<file path="src/rtl/hazard_pkg.sv">
// Shared types for the pipeline hazard controller: forward-select encoding
// and the load-use stall FSM state.
package hazard_pkg;

  // Source of an EX operand as seen by the operand multiplexer.
  typedef enum logic [1:0] {
    FWD_RF  = 2'b00,  // register file (no forwarding)
    FWD_WB  = 2'b01,  // MEM/WB result
    FWD_MEM = 2'b10   // EX/MEM result
  } fwd_sel_t;

  // Load-use stall sequencer.
  typedef enum logic {
    IDLE  = 1'b0,
    STALL = 1'b1
  } hz_state_t;

endpackage : hazard_pkg

</file>
<file path="src/rtl/fwd_match.sv">
// Per-source comparator: decides where one ID source operand should come
// from once the instruction reaches EX, and flags a load-use conflict.
module fwd_match
  import hazard_pkg::*;
#(
  parameter int REG_ADDR_W = 5
) (
  input  logic [REG_ADDR_W-1:0] rs_i,
  input  logic                  rs_used_i,
  input  logic [REG_ADDR_W-1:0] id_ex_rd_i,
  input  logic                  id_ex_regwrite_i,
  input  logic                  id_ex_memread_i,
  input  logic [REG_ADDR_W-1:0] ex_mem_rd_i,
  input  logic                  ex_mem_regwrite_i,
  output fwd_sel_t              next_sel_o,
  output logic                  load_use_o
);

  logic match_id_ex;
  logic match_ex_mem;

  // x0 is hardwired to zero, so a producer targeting it never forwards.
  assign match_id_ex  = rs_used_i && id_ex_regwrite_i  && (id_ex_rd_i  != '0) && (id_ex_rd_i  == rs_i);
  assign match_ex_mem = rs_used_i && ex_mem_regwrite_i && (ex_mem_rd_i != '0) && (ex_mem_rd_i == rs_i);

  // Select the newest producer; a load in ID/EX cannot forward in time.
  always_comb begin
    // NOTE: every output gets a default before the branches so no latch is inferred.
    next_sel_o = FWD_RF;
    load_use_o = match_id_ex && id_ex_memread_i;
    if (match_id_ex && !id_ex_memread_i) begin
      next_sel_o = FWD_MEM;
    end else if (match_ex_mem) begin
      next_sel_o = FWD_WB;
    end
  end

endmodule : fwd_match

</file>
<file path="src/rtl/hazard_ctrl_unit.sv">
// Hazard controller for the 5-stage pipeline: registered EX forward selects,
// load-use stall/bubble sequencing and saturating performance counters.
module hazard_ctrl_unit
  import hazard_pkg::*;
#(
  parameter int REG_ADDR_W = 5,
  parameter int NUM_SRC    = 2,
  parameter int LOAD_LAT   = 1,
  parameter int CNT_W      = 16
) (
  input  logic                            clk,
  input  logic                            reset,
  input  logic                            ext_stall,
  input  logic                            flush,
  input  logic                            id_valid,
  input  logic [NUM_SRC*REG_ADDR_W-1:0]   id_rs,
  input  logic [NUM_SRC-1:0]              id_rs_used,
  input  logic [REG_ADDR_W-1:0]           id_ex_rd,
  input  logic [REG_ADDR_W-1:0]           ex_mem_rd,
  input  logic [REG_ADDR_W-1:0]           mem_wb_rd,
  input  logic                            id_ex_regwrite,
  input  logic                            ex_mem_regwrite,
  input  logic                            mem_wb_regwrite,
  input  logic                            id_ex_memread,
  output logic                            stall_if,
  output logic                            stall_id,
  output logic                            bubble_ex,
  output logic [2*NUM_SRC-1:0]            fwd_sel,
  output logic [CNT_W-1:0]                stall_cycles,
  output logic [CNT_W-1:0]                fwd_events
);

  localparam int              CW       = $clog2(LOAD_LAT + 1);
  localparam logic [CW-1:0]   CNT_LOAD = CW'(LOAD_LAT - 1);
  localparam logic [CNT_W-1:0] CNT_MAX = '1;

  hz_state_t            state_q, state_d;
  logic [CW-1:0]        cnt_q, cnt_d;
  logic [2*NUM_SRC-1:0] fwd_sel_q, fwd_sel_d;
  logic [CNT_W-1:0]     stall_cycles_q, stall_cycles_d;
  logic [CNT_W-1:0]     fwd_events_q, fwd_events_d;

  logic [2*NUM_SRC-1:0] next_sel;
  logic [NUM_SRC-1:0]   load_use_vec;
  logic                 load_use;

  // A MEM/WB producer has retired by the time the ID instruction reaches
  // EX; the register file writes before it reads, so no select needs it.
  logic unused_mem_wb;
  assign unused_mem_wb = ^{mem_wb_rd, mem_wb_regwrite};

  for (genvar k = 0; k < NUM_SRC; k++) begin : g_src
    fwd_match #(
      .REG_ADDR_W (REG_ADDR_W)
    ) u_fwd_match (
      .rs_i              (id_rs[k*REG_ADDR_W +: REG_ADDR_W]),
      .rs_used_i         (id_rs_used[k]),
      .id_ex_rd_i        (id_ex_rd),
      .id_ex_regwrite_i  (id_ex_regwrite),
      .id_ex_memread_i   (id_ex_memread),
      .ex_mem_rd_i       (ex_mem_rd),
      .ex_mem_regwrite_i (ex_mem_regwrite),
      .next_sel_o        (next_sel[2*k +: 2]),
      .load_use_o        (load_use_vec[k])
    );
  end

  assign load_use = id_valid && (|load_use_vec);

  // Stall sequencer: stall/bubble outputs and next state; flush always wins.
  always_comb begin
    state_d   = state_q;
    cnt_d     = cnt_q;
    stall_if  = 1'b0;
    stall_id  = 1'b0;
    bubble_ex = 1'b0;
    unique case (state_q)
      IDLE: begin
        if (flush) begin
          bubble_ex = 1'b1;
        end else if (load_use) begin
          stall_if  = 1'b1;
          stall_id  = 1'b1;
          bubble_ex = 1'b1;
          if (LOAD_LAT > 1) begin
            state_d = STALL;
            cnt_d   = CNT_LOAD;
          end
        end
      end
      STALL: begin
        if (flush) begin
          bubble_ex = 1'b1;
          state_d   = IDLE;
          cnt_d     = '0;
        end else begin
          stall_if  = 1'b1;
          stall_id  = 1'b1;
          bubble_ex = 1'b1;
          cnt_d     = cnt_q - CW'(1);
          if (cnt_q == CW'(1)) begin
            state_d = IDLE;
          end
        end
      end
    endcase
  end

  // Next forward selects (zeroed behind a bubble) and saturating counters.
  always_comb begin
    fwd_sel_d      = next_sel;
    stall_cycles_d = stall_cycles_q;
    fwd_events_d   = fwd_events_q;
    if (flush || bubble_ex) begin
      fwd_sel_d = '0;
    end
    if (stall_id && (stall_cycles_q != CNT_MAX)) begin
      stall_cycles_d = stall_cycles_q + CNT_W'(1);
    end
    if ((|fwd_sel_d) && (fwd_events_q != CNT_MAX)) begin
      fwd_events_d = fwd_events_q + CNT_W'(1);
    end
  end

  // State registers; ext_stall freezes everything except reset.
  always_ff @(posedge clk) begin
    // NOTE: sequential state uses non-blocking assignments so all registers update together.
    if (reset) begin
      state_q        <= IDLE;
      cnt_q          <= '0;
      fwd_sel_q      <= '0;
      stall_cycles_q <= '0;
      fwd_events_q   <= '0;
    end else if (!ext_stall) begin
      state_q        <= state_d;
      cnt_q          <= cnt_d;
      fwd_sel_q      <= fwd_sel_d;
      stall_cycles_q <= stall_cycles_d;
      fwd_events_q   <= fwd_events_d;
    end
  end

  assign fwd_sel      = fwd_sel_q;
  assign stall_cycles = stall_cycles_q;
  assign fwd_events   = fwd_events_q;

endmodule : hazard_ctrl_unit

</file>
<file path="config.mk">
export PLATFORM = asap7
export DESIGN_NAME = hazard_ctrl_unit
export DESIGN_NICKNAME = d
export VERILOG_FILES = /design/src/rtl/hazard_pkg.sv /design/src/rtl/fwd_match.sv /design/src/rtl/hazard_ctrl_unit.sv
export SDC_FILE = /design/constraint.sdc
export NUM_CORES = 1
export LEC_CHECK = 0
export BUFFER_PORTS_ARGS = -buffer_cell BUFx4_ASAP7_75t_R
export CAP_MARGIN = 25
export CORE_MARGIN = 1
export CORE_UTILIZATION = 40
export CORNER = WC
export DETAILED_ROUTE_END_ITERATION = 8
export PLACE_DENSITY_LB_ADDON = 0.25
export SYNTH_ARGS = -nofsm -noshare
export SYNTH_HDL_FRONTEND = slang
export SYNTH_HIERARCHICAL = 1
export SYNTH_MINIMUM_KEEP_SIZE = 0
export SYNTH_SLANG_ARGS = --single-unit
</file>
<file path="constraint.sdc">
# times in ps, capacitances in fF
create_clock -name clk -period 690 [get_ports clk]
set_input_delay 103.5 -clock clk [delete_from_list [all_inputs] [get_ports clk]]
set_output_delay 103.5 -clock clk [all_outputs]
set_load 5 [all_outputs]
</file>
==> impl_metrics.ini, run 1 <==
[timing]
setup_viol = 0
rsz0062_at_grt = false
skew_ps = 9.27
setup-tns-final_ps = 0
timing.fmax_mhz = 1720
finalCritPeriodShare_pct = 84.2
timing.hold.ws_ps = 59.3
worstMarginPinSlew_ps = 178
min_period_ps = 581
slew_headroom_pct = 44.5
hold_viol_final = 0
slew_violations = 0

[logic_synthesis]
syn_inst = 290
synthTopCellsByArea = DFFHQNx1 (32%), INVx1 (6.5%), OAI21x1 (4.7%)
synth_area_um2 = 35.1
synth_top_area_share_pct = 31.6
syn_area_per_cell_um2 = 0.121
postSynthNetCount = 326
synthFlopType = DFFHQNx1
synth_seq_cells = 38
synth_commonest_cells = INVx1 (52), DFFHQNx1 (38), OA21x2 (14), OAI21x1 (14)
synth_most_common_cell = INVx1
synth_cell_types = 28
synth_area_leader_cell = DFFHQNx1
yosysSeqAreaShare_pct = 31.6
synth_warnings = 34
async_flop_share_pct = 0

[place]
place_congestion = 0.530
port_buffers = 68
dpl.cell_count = 406
post-dp-hpwl_um = 517

[floorplan]
core_um2 = 85.8
die_y_um = 11.4
initial_utilization_pct = 40.9
ios = 75
dieArea_um2 = 129
num_rows = 34
fp.dieW_um = 11.4

[global_routing]
grt_pass1_wl_um = 1100
grt_max_degree = 17
grt_usage_pct = 6.50
gr-total-overflow = 0
grt_pass1_vias = 2536

[clock_network]
cts_made_buffers = 5
hold_buffers = 0
htree_levels = 2
cts_buffer_depth = 2
cts_tree = done
postCtsSetupRepairBufs = 0
cts_root_buffer = BUFx2
clkLatencyLatePin_ps = 81
ctsResizeCount = 0
clock_sinks = 38
clk_pin_slew_ps = 60

[critical_path]
critPathMaxStageDelay_ps = 77
worst_ep_arrival_time_ps = 477
start_kind = primary input
crit_path_frequent_cell = BUFx4
critPathMaxFanout = 7
cp-end-kind = output pin
worstPathRequired_ps = 587
crit_type = primary input to output pin
rr_worst_depth = 6
crit_chain = BUFx4, XOR2x2, AO221x1, OR4x1, NOR2x1, OAI21x1, NAND2x1, AND2x2, BUFx4
cp_slowest_cell = OR4x1

[worst_hold_path]
hold_path.class = primary input to flip-flop
worstHoldPathCells = 2

[finish]
num-fill-cells = 462
drive_gt1_share_pct = 40.8
syn_to_final_growth_pct = 21.3
n_antenna_cell = 0
instances_no_fill = 414
finalNetCount = 381

[detailed_routing]
drt-pass1-iter-count = 2
routed_wl_um = 662
num_vias = 2670
drt_iter0_drc = 36
drc = 0
postRouteAntennaNets = 0
avgRoutedWirePerCell_um = 1.60
vias_per_cell = 6.45

[pwr]
fin_total_pwr_mw = 0.0890
leakagePower_nw = 619
p_per_area_nw_per_um2 = 2090
peakVddDrop_uv = 612

[run]
cap_violations = 0

[status]
status = completed
[routing by layer]
metal	vias to the layer above	GRT usage (%)	wire, µm
M7	-	0	0
M4	42	2.59	61
M5	0	2.15	31
M6	0	0	0
M1	1093	-	-
M3	142	12.1	299
M2	1393	15.0	271
[worst max-delay path: cells and delay by family]
kind | cells | cell delay [ps]
XOR/XNOR | 1 | 41
AND/OR/NAND/NOR | 4 | 169
buffers and inverters | 2 | 82
AO/OA/AOI/OAI | 2 | 81
[logic make-up after synthesis]
group / share of synthesized area [%]
and+or+nand+nor: 26.5
buffers and inverters: 12.8
AOI/OAI and AO/OA: 22.8
DFF: 31.6
xor gates and xnor gates: 6.40
[through the flow]
stage	setup WS, ps	area [µm²]	util (%)
final	109	42.6	49.7
after detailed placement	42.4	42.0	49.0
after floorplan	74.8	35.1	-
after global placement	45.1	42.0	49.0
after CTS	106	42.6	49.7
after global routing	90.7	42.6	49.7
[flip-flops by register name, summed over array words and instances, names as in the netlist]
name and count:
state_q 1, cnt_q 1, stall_cycles 16, fwd_sel 4
fwd_events 16
[power by group]
part	switching, mW	internal (mW)	total, mW
Clock	0.0170	0.00849	0.0255
Combinational	0.00518	0.00678	0.0125
Sequential	0.0000286	0.0509	0.0511
[cells in the final DEF (no fill, tap or decap), types with 11 or more instances in the layout]
master     n
OA21x2    14
OA211x2   13
NOR2x1    11
AND3x1    11
INVx1     52
BUFx4     68
AND2x2    11
OR3x1     13
OAI21x1   14
AO21x1    11
DFFHQNx1  38
OR4x1     13
[area by class of cell]
cell class / instances / area [µm²] / share of cell area, %
tap: 68 / 1.98 / 4.65
multi-input combinational: 177 / 19.5 / 45.8
clock inverter: 1 / 0.0729 / 0.171
sequential: 38 / 11.1 / 26.0
clock buffer: 7 / 0.510 / 1.20
timing repair buffer: 70 / 7.10 / 16.7
inverter: 53 / 2.33 / 5.48
[path summary, 6_finish.rpt]
kind | start | end | slack (ps)
worst min register to register | stall_cycles[15]$_SDFFE_PP0P_ | stall_cycles[15]$_SDFFE_PP0P_ | 86
worst max-delay path | id_ex_rd[2] | stall_id | 109
worst max register to register | stall_cycles[1]$_SDFFE_PP0P_ | stall_cycles[6]$_SDFFE_PP0P_ | 221
worst min-delay path | reset | stall_cycles[7]$_SDFFE_PP0P_ | 59
Power figures use the tool's default switching activity.
==> run 2: changes to the inputs <==
clock period = 522 ps   (was 690 ps; I/O delays follow)
==> run 2 against run 1 <==
  * Hold slack got worse by 22 ps
  * Highest routed layer unchanged
  * Setup slack worse by 100 ps
  * Total power rose by 40%
  * Sequential cell count stayed put
  * Final cell count increased by 4.6%
==> impl_metrics.ini, run 2 (synthesis results as in run 1) <==
[timing]
finalCritPeriodShare_pct = 98.5
slew_headroom_pct = 18.8
setup_viol = 0
timing.hold.ws_ps = 37.4
min_period_ps = 514
rsz0062_at_grt = false
skew_ps = 8.51
setup_ws_ps = 8.08
hold_viol_final = 0
timing.fmax_mhz = 1950
worstMarginPinSlew_ps = 260
slew_violations = 0

[clock_network]
hold_buffers = 0
cts_tree = done
clkLatencyLatePin_ps = 79
cts_root_buffer = BUFx2
clk_pin_slew_ps = 55
htree_levels = 2
clock_sinks = 38
cts_made_buffers = 5
cts_buffer_depth = 2

[finish]
num-fill-cells = 490
instances_no_fill = 433
n_antenna_cell = 0
finalNetCount = 400
mostFrequentLayoutCell = BUFx4
final_cell_mix = BUFx4 (65), INVx1 (52), DFFHQNx1 (38)
syn_to_final_growth_pct = 27.4
drive_gt1_share_pct = 44.4

[place]
place_congestion = 0.538
place_ws_ps = -76.2
port_buffers = 68
dpl.cell_count = 424
post-dp-hpwl_um = 530

[detailed_routing]
avgRoutedWirePerCell_um = 1.54
postRouteAntennaNets = 0
drt_iter0_drc = 41
routed_wl_um = 665
num_vias = 2669
drt-pass1-iter-count = 2
vias_per_cell = 6.16
drc = 0

[worst_hold_path]
hold_start = reset
hold_end = stall_cycles[7]$_SDFFE_PP0P_
hold_path.class = primary input to flip-flop
worstHoldPathCells = 2

[floorplan]
die_y_um = 11.4
initial_utilization_pct = 40.9
core_um2 = 85.8
num_rows = 34
dieArea_um2 = 129
fp.dieW_um = 11.4
ios = 75

[critical_path]
cp-end-kind = flip-flop
crit_type = primary input to flip-flop
rr_worst_depth = 5
rr_startpoint = stall_cycles[1]$_SDFFE_PP0P_
worstReg2RegEnd = stall_cycles[14]$_SDFFE_PP0P_
ff2ff_setup_slack_ps = 67
worstPathRequired_ps = 575
start_kind = primary input
worst_ep_arrival_time_ps = 567
critPathMaxFanout = 6

[status]
status = completed

[pwr]
leakagePower_nw = 668
peakVddDrop_uv = 1170
fin_total_pwr_mw = 0.125
p_per_area_nw_per_um2 = 2790

[global_routing]
grt_pass1_wl_um = 1110
grt_usage_pct = 6.62
gr-total-overflow = 0
grt_max_degree = 25
grt_pass1_vias = 2643

[run]
cap_violations = 0
-- run 2: timing repair --
action	CTS	global route
setup endpoints to repair	0	5
setup buffers	0	1
resized for setup	0	6
-- run 2: layer usage --
metal	vias up	routed length, µm	GRT usage, %
M2	1369	261	14.1
M4	43	59	2.97
M6	0	0	0
M7	-	0	0
M1	1131	-	-
M3	126	311	12.9
M5	0	33	2.42
-- run 2: power breakdown --
group | internal [mW] | switching (mW) | leakage (nW)
logic | 0.0100 | 0.00711 | 561
clock network | 0.0181 | 0.0218 | 11.8
registers | 0.0673 | 0.0000374 | 95.0
-- run 2: layout make-up --
| class | count | area [µm²] | area share, % |
|---|---|---|---|
| inverters | 53 | 2.33 | 5.21 |
| flip-flops and latches | 38 | 11.1 | 24.8 |
| clock buffers | 8 | 0.758 | 1.69 |
| repair buffers | 89 | 8.88 | 19.8 |
| multi-input cells | 177 | 19.7 | 44.1 |
| well taps | 68 | 1.98 | 4.43 |
-- run 2: worst max path at each step --
| stage | start | end |
|---|---|---|
| CTS | id_ex_rd[3] | stall_if |
| finish | id_rs[7] | fwd_events[11]$_SDFFE_PP0P_ |
| detailed placement | id_ex_rd[0] | fwd_events[11]$_SDFFE_PP0P_ |
| global placement | id_ex_rd[0] | fwd_events[11]$_SDFFE_PP0P_ |
| global route | id_rs[7] | bubble_ex |
| floorplan | id_rs[3] | fwd_events[3]$_SDFFE_PP0P_ |
-- run 2: per-stage QoR --
step	util, %	area [µm²]	setup TNS (ps)
final	52.2	44.7	0
after global routing	52.2	44.7	0
after floorplan	-	35.3	-678
after CTS	51.9	44.5	0
after detailed placement	51.1	43.8	-1644
after global placement	51.1	43.8	-1631
-- run 2: critical path, stage by stage --
cell and delay, ps:
BUFx4 35, XOR2x2 39, AO221x1 46, OR4x1 75
BUFx3 37, NOR2x1 17, OR4x1 30, AND5x2 58
AND4x2 76, OR2x2 38, AND3x1 35
==> run 3: changes to the inputs <==
--- a/config.mk
+++ b/config.mk
@@ -9,3 +9,3 @@
 export CAP_MARGIN = 25
-export CORE_MARGIN = 1
+export CORE_MARGIN = 0.5
 export CORE_UTILIZATION = 40
@@ -14,2 +14,3 @@
 export PLACE_DENSITY_LB_ADDON = 0.25
+export RECOVER_POWER = 25
 export SYNTH_ARGS = -nofsm -noshare
--- a/constraint.sdc
+++ b/constraint.sdc
@@ -4,2 +4,2 @@
 set_output_delay 78.3 -clock clk [all_outputs]
-set_load 5 [all_outputs]
+set_load 2 [all_outputs]
==> run 3 against run 2 <==
  * Clock skew down 0.28 ps
  * Die area decreased by 17%
  * Critical endpoint is now fwd_events[4]$_SDFFE_PP0P_
  * Hold slack lost 5.6 ps
  * Clock-buffer cell count decreased by 3
  * Register-to-register slack got worse by 2 ps
  * Sequential power barely moved
  * Final cell count grew 0.69%
  * Combinational power decreased by 3%
  * Largest cell class unchanged
  * Highest routed layer unchanged
==> impl_metrics.ini, run 3 (synthesis results as in run 1) <==
[detailed_routing]
avgRoutedWirePerCell_um = 1.45
postRouteAntennaNets = 0
num_vias = 2706
vias_per_cell = 6.21
drc = 0
routed_wl_um = 631
drt-pass1-iter-count = 2
drt_iter0_drc = 40

[clock_network]
cts_tree = done
htree_levels = 2
clk_pin_slew_ps = 63
cts_buffer_depth = 2
cts_made_buffers = 5
clkLatencyLatePin_ps = 83
hold_buffers = 0
cts_root_buffer = BUFx2
clock_sinks = 38

[place]
port_buffers = 68
place_congestion = 0.497
post-dp-hpwl_um = 503
dpl.cell_count = 427
placed_cell_area_um2 = 44.0

[critical_path]
rr_startpoint = stall_cycles[1]$_SDFFE_PP0P_
endpoint = fwd_events[4]$_SDFFE_PP0P_
worstPathRequired_ps = 603
crit_chain = BUFx4, XOR2x2, AO221x1, OR4x1, BUFx3, OA211x2, OR4x1, AND5x2, OAI21x1, BUFx6f, OAI21x1, OA211x2
start_kind = primary input
rr_worst_depth = 6
critPathMaxStageDelay_ps = 63
cp_slowest_cell = OR4x1
worstReg2RegEnd = stall_cycles[6]$_SDFFE_PP0P_
cp-end-kind = flip-flop
worst_ep_arrival_time_ps = 592
startpoint = id_rs[2]
crit_type = primary input to flip-flop
critPathMaxFanout = 5
ff2ff_setup_slack_ps = 65

[pwr]
peakVddDrop_uv = 940
p_per_area_nw_per_um2 = 2680
leakagePower_nw = 670

[timing]
timing.fmax_mhz = 1960
min_period_ps = 511
slew_violations = 0
skew_ps = 8.22
hold_viol_final = 0
slew_headroom_pct = 62.6
worstMarginPinSlew_ps = 120
setup_viol = 0
rsz0062_at_grt = false
finalCritPeriodShare_pct = 97.9

[global_routing]
grt_usage_pct = 7.46
gr-total-overflow = 0
grt_pass1_wl_um = 1080
grt_max_degree = 17
grt_pass1_vias = 2686

[finish]
drive_gt1_share_pct = 45.1
mostFrequentLayoutCell = BUFx4
final_cell_mix = BUFx4 (63), INVx1 (52), DFFHQNx1 (38)
n_antenna_cell = 0
stdcell_area_um2 = 44.8
finalNetCount = 403
syn_to_final_growth_pct = 27.7
instances_no_fill = 436

[worst_hold_path]
hold_path.class = primary input to flip-flop

[floorplan]
fp.dieW_um = 10.4
num_rows = 34
initial_utilization_pct = 41.2
dieArea_um2 = 107
ios = 75
core_um2 = 85.3
die_y_um = 10.4

[status]
status = completed

[run]
cap_violations = 0
## run 3: cell types whose count changed in the layout (fill, tap and decap cells not counted)
cell,before,now
BUFx3,6,3
BUFx4,65,63
BUFx6f,5,4
INVx5,0,1
INVx3,0,2
AND3x1,11,10
BUFx10,1,0
BUFx2,18,22
AND3x2,0,1
BUFx4f,2,5
## run 3: critical path: cells and delay by family
kind,cells,cell delay [ps]
AO/OA/AOI/OAI,5,195
buffers and inverters,3,113
AND/OR/NAND/NOR,3,163
XOR/XNOR,1,40
## run 3: final cells by class
type / count / area (µm²)
Multi-Input combinational cell: 177 / 19.7
Fill cell: 481 / 40.4
Timing Repair Buffer: 92 / 9.10
Tap cell: 68 / 1.98
Clock buffer: 5 / 0.365
Clock inverter: 3 / 0.248
Inverter: 53 / 2.33
Sequential cell: 38 / 11.1
## run 3: worst min-delay path by stage
stage	start	endpoint	depth (start not counted)
after floorplan	stall_cycles[15]$_SDFFE_PP0P_	stall_cycles[15]$_SDFFE_PP0P_	1
after global placement	stall_cycles[15]$_SDFFE_PP0P_	stall_cycles[15]$_SDFFE_PP0P_	1
after detailed placement	stall_cycles[15]$_SDFFE_PP0P_	stall_cycles[15]$_SDFFE_PP0P_	1
after CTS	reset	stall_cycles[15]$_SDFFE_PP0P_	2
after global routing	reset	stall_cycles[15]$_SDFFE_PP0P_	2
final	reset	stall_cycles[15]$_SDFFE_PP0P_	2
## run 3: repair_timing
item | CTS | global route
resized for setup | 1 | 8
pin swaps | 2 | 10
setup endpoints to repair | 3 | 9
hold endpoints to repair | 0 | 0
setup buffers | 2 | 1
## run 3: layer usage
layer	wire length [µm]	global-route usage, %	up-vias
M2	259	16.9	1393
M1	-	-	1137
M5	24	2.59	0
M4	41	2.27	43
M6	0	0	0
M3	306	14.5	133
M7	0	0	-
## run 3: power breakdown
group,total [mW],internal [mW],switching (mW)
Clock,0.0352,0.0102,0.0250
Sequential,0.0675,0.0674,0.0000382
Combinational,0.0172,0.00987,0.00681
## run 3: per-stage QoR
stage	hold WS, ps	total power, mW	utilization, %	setup WS (ps)	setup TNS [ps]
global placement	84.9	0.0877	51.6	-72.3	-1677
floorplan	81.2	0.0794	-	-57.9	-671
CTS	30.1	0.121	52.5	-0.230	-0.254
detailed placement	84.7	0.0879	51.6	-72.0	-1751
global route	27.4	0.124	52.6	2.36	0
finish	31.8	0.120	52.6	11.0	0
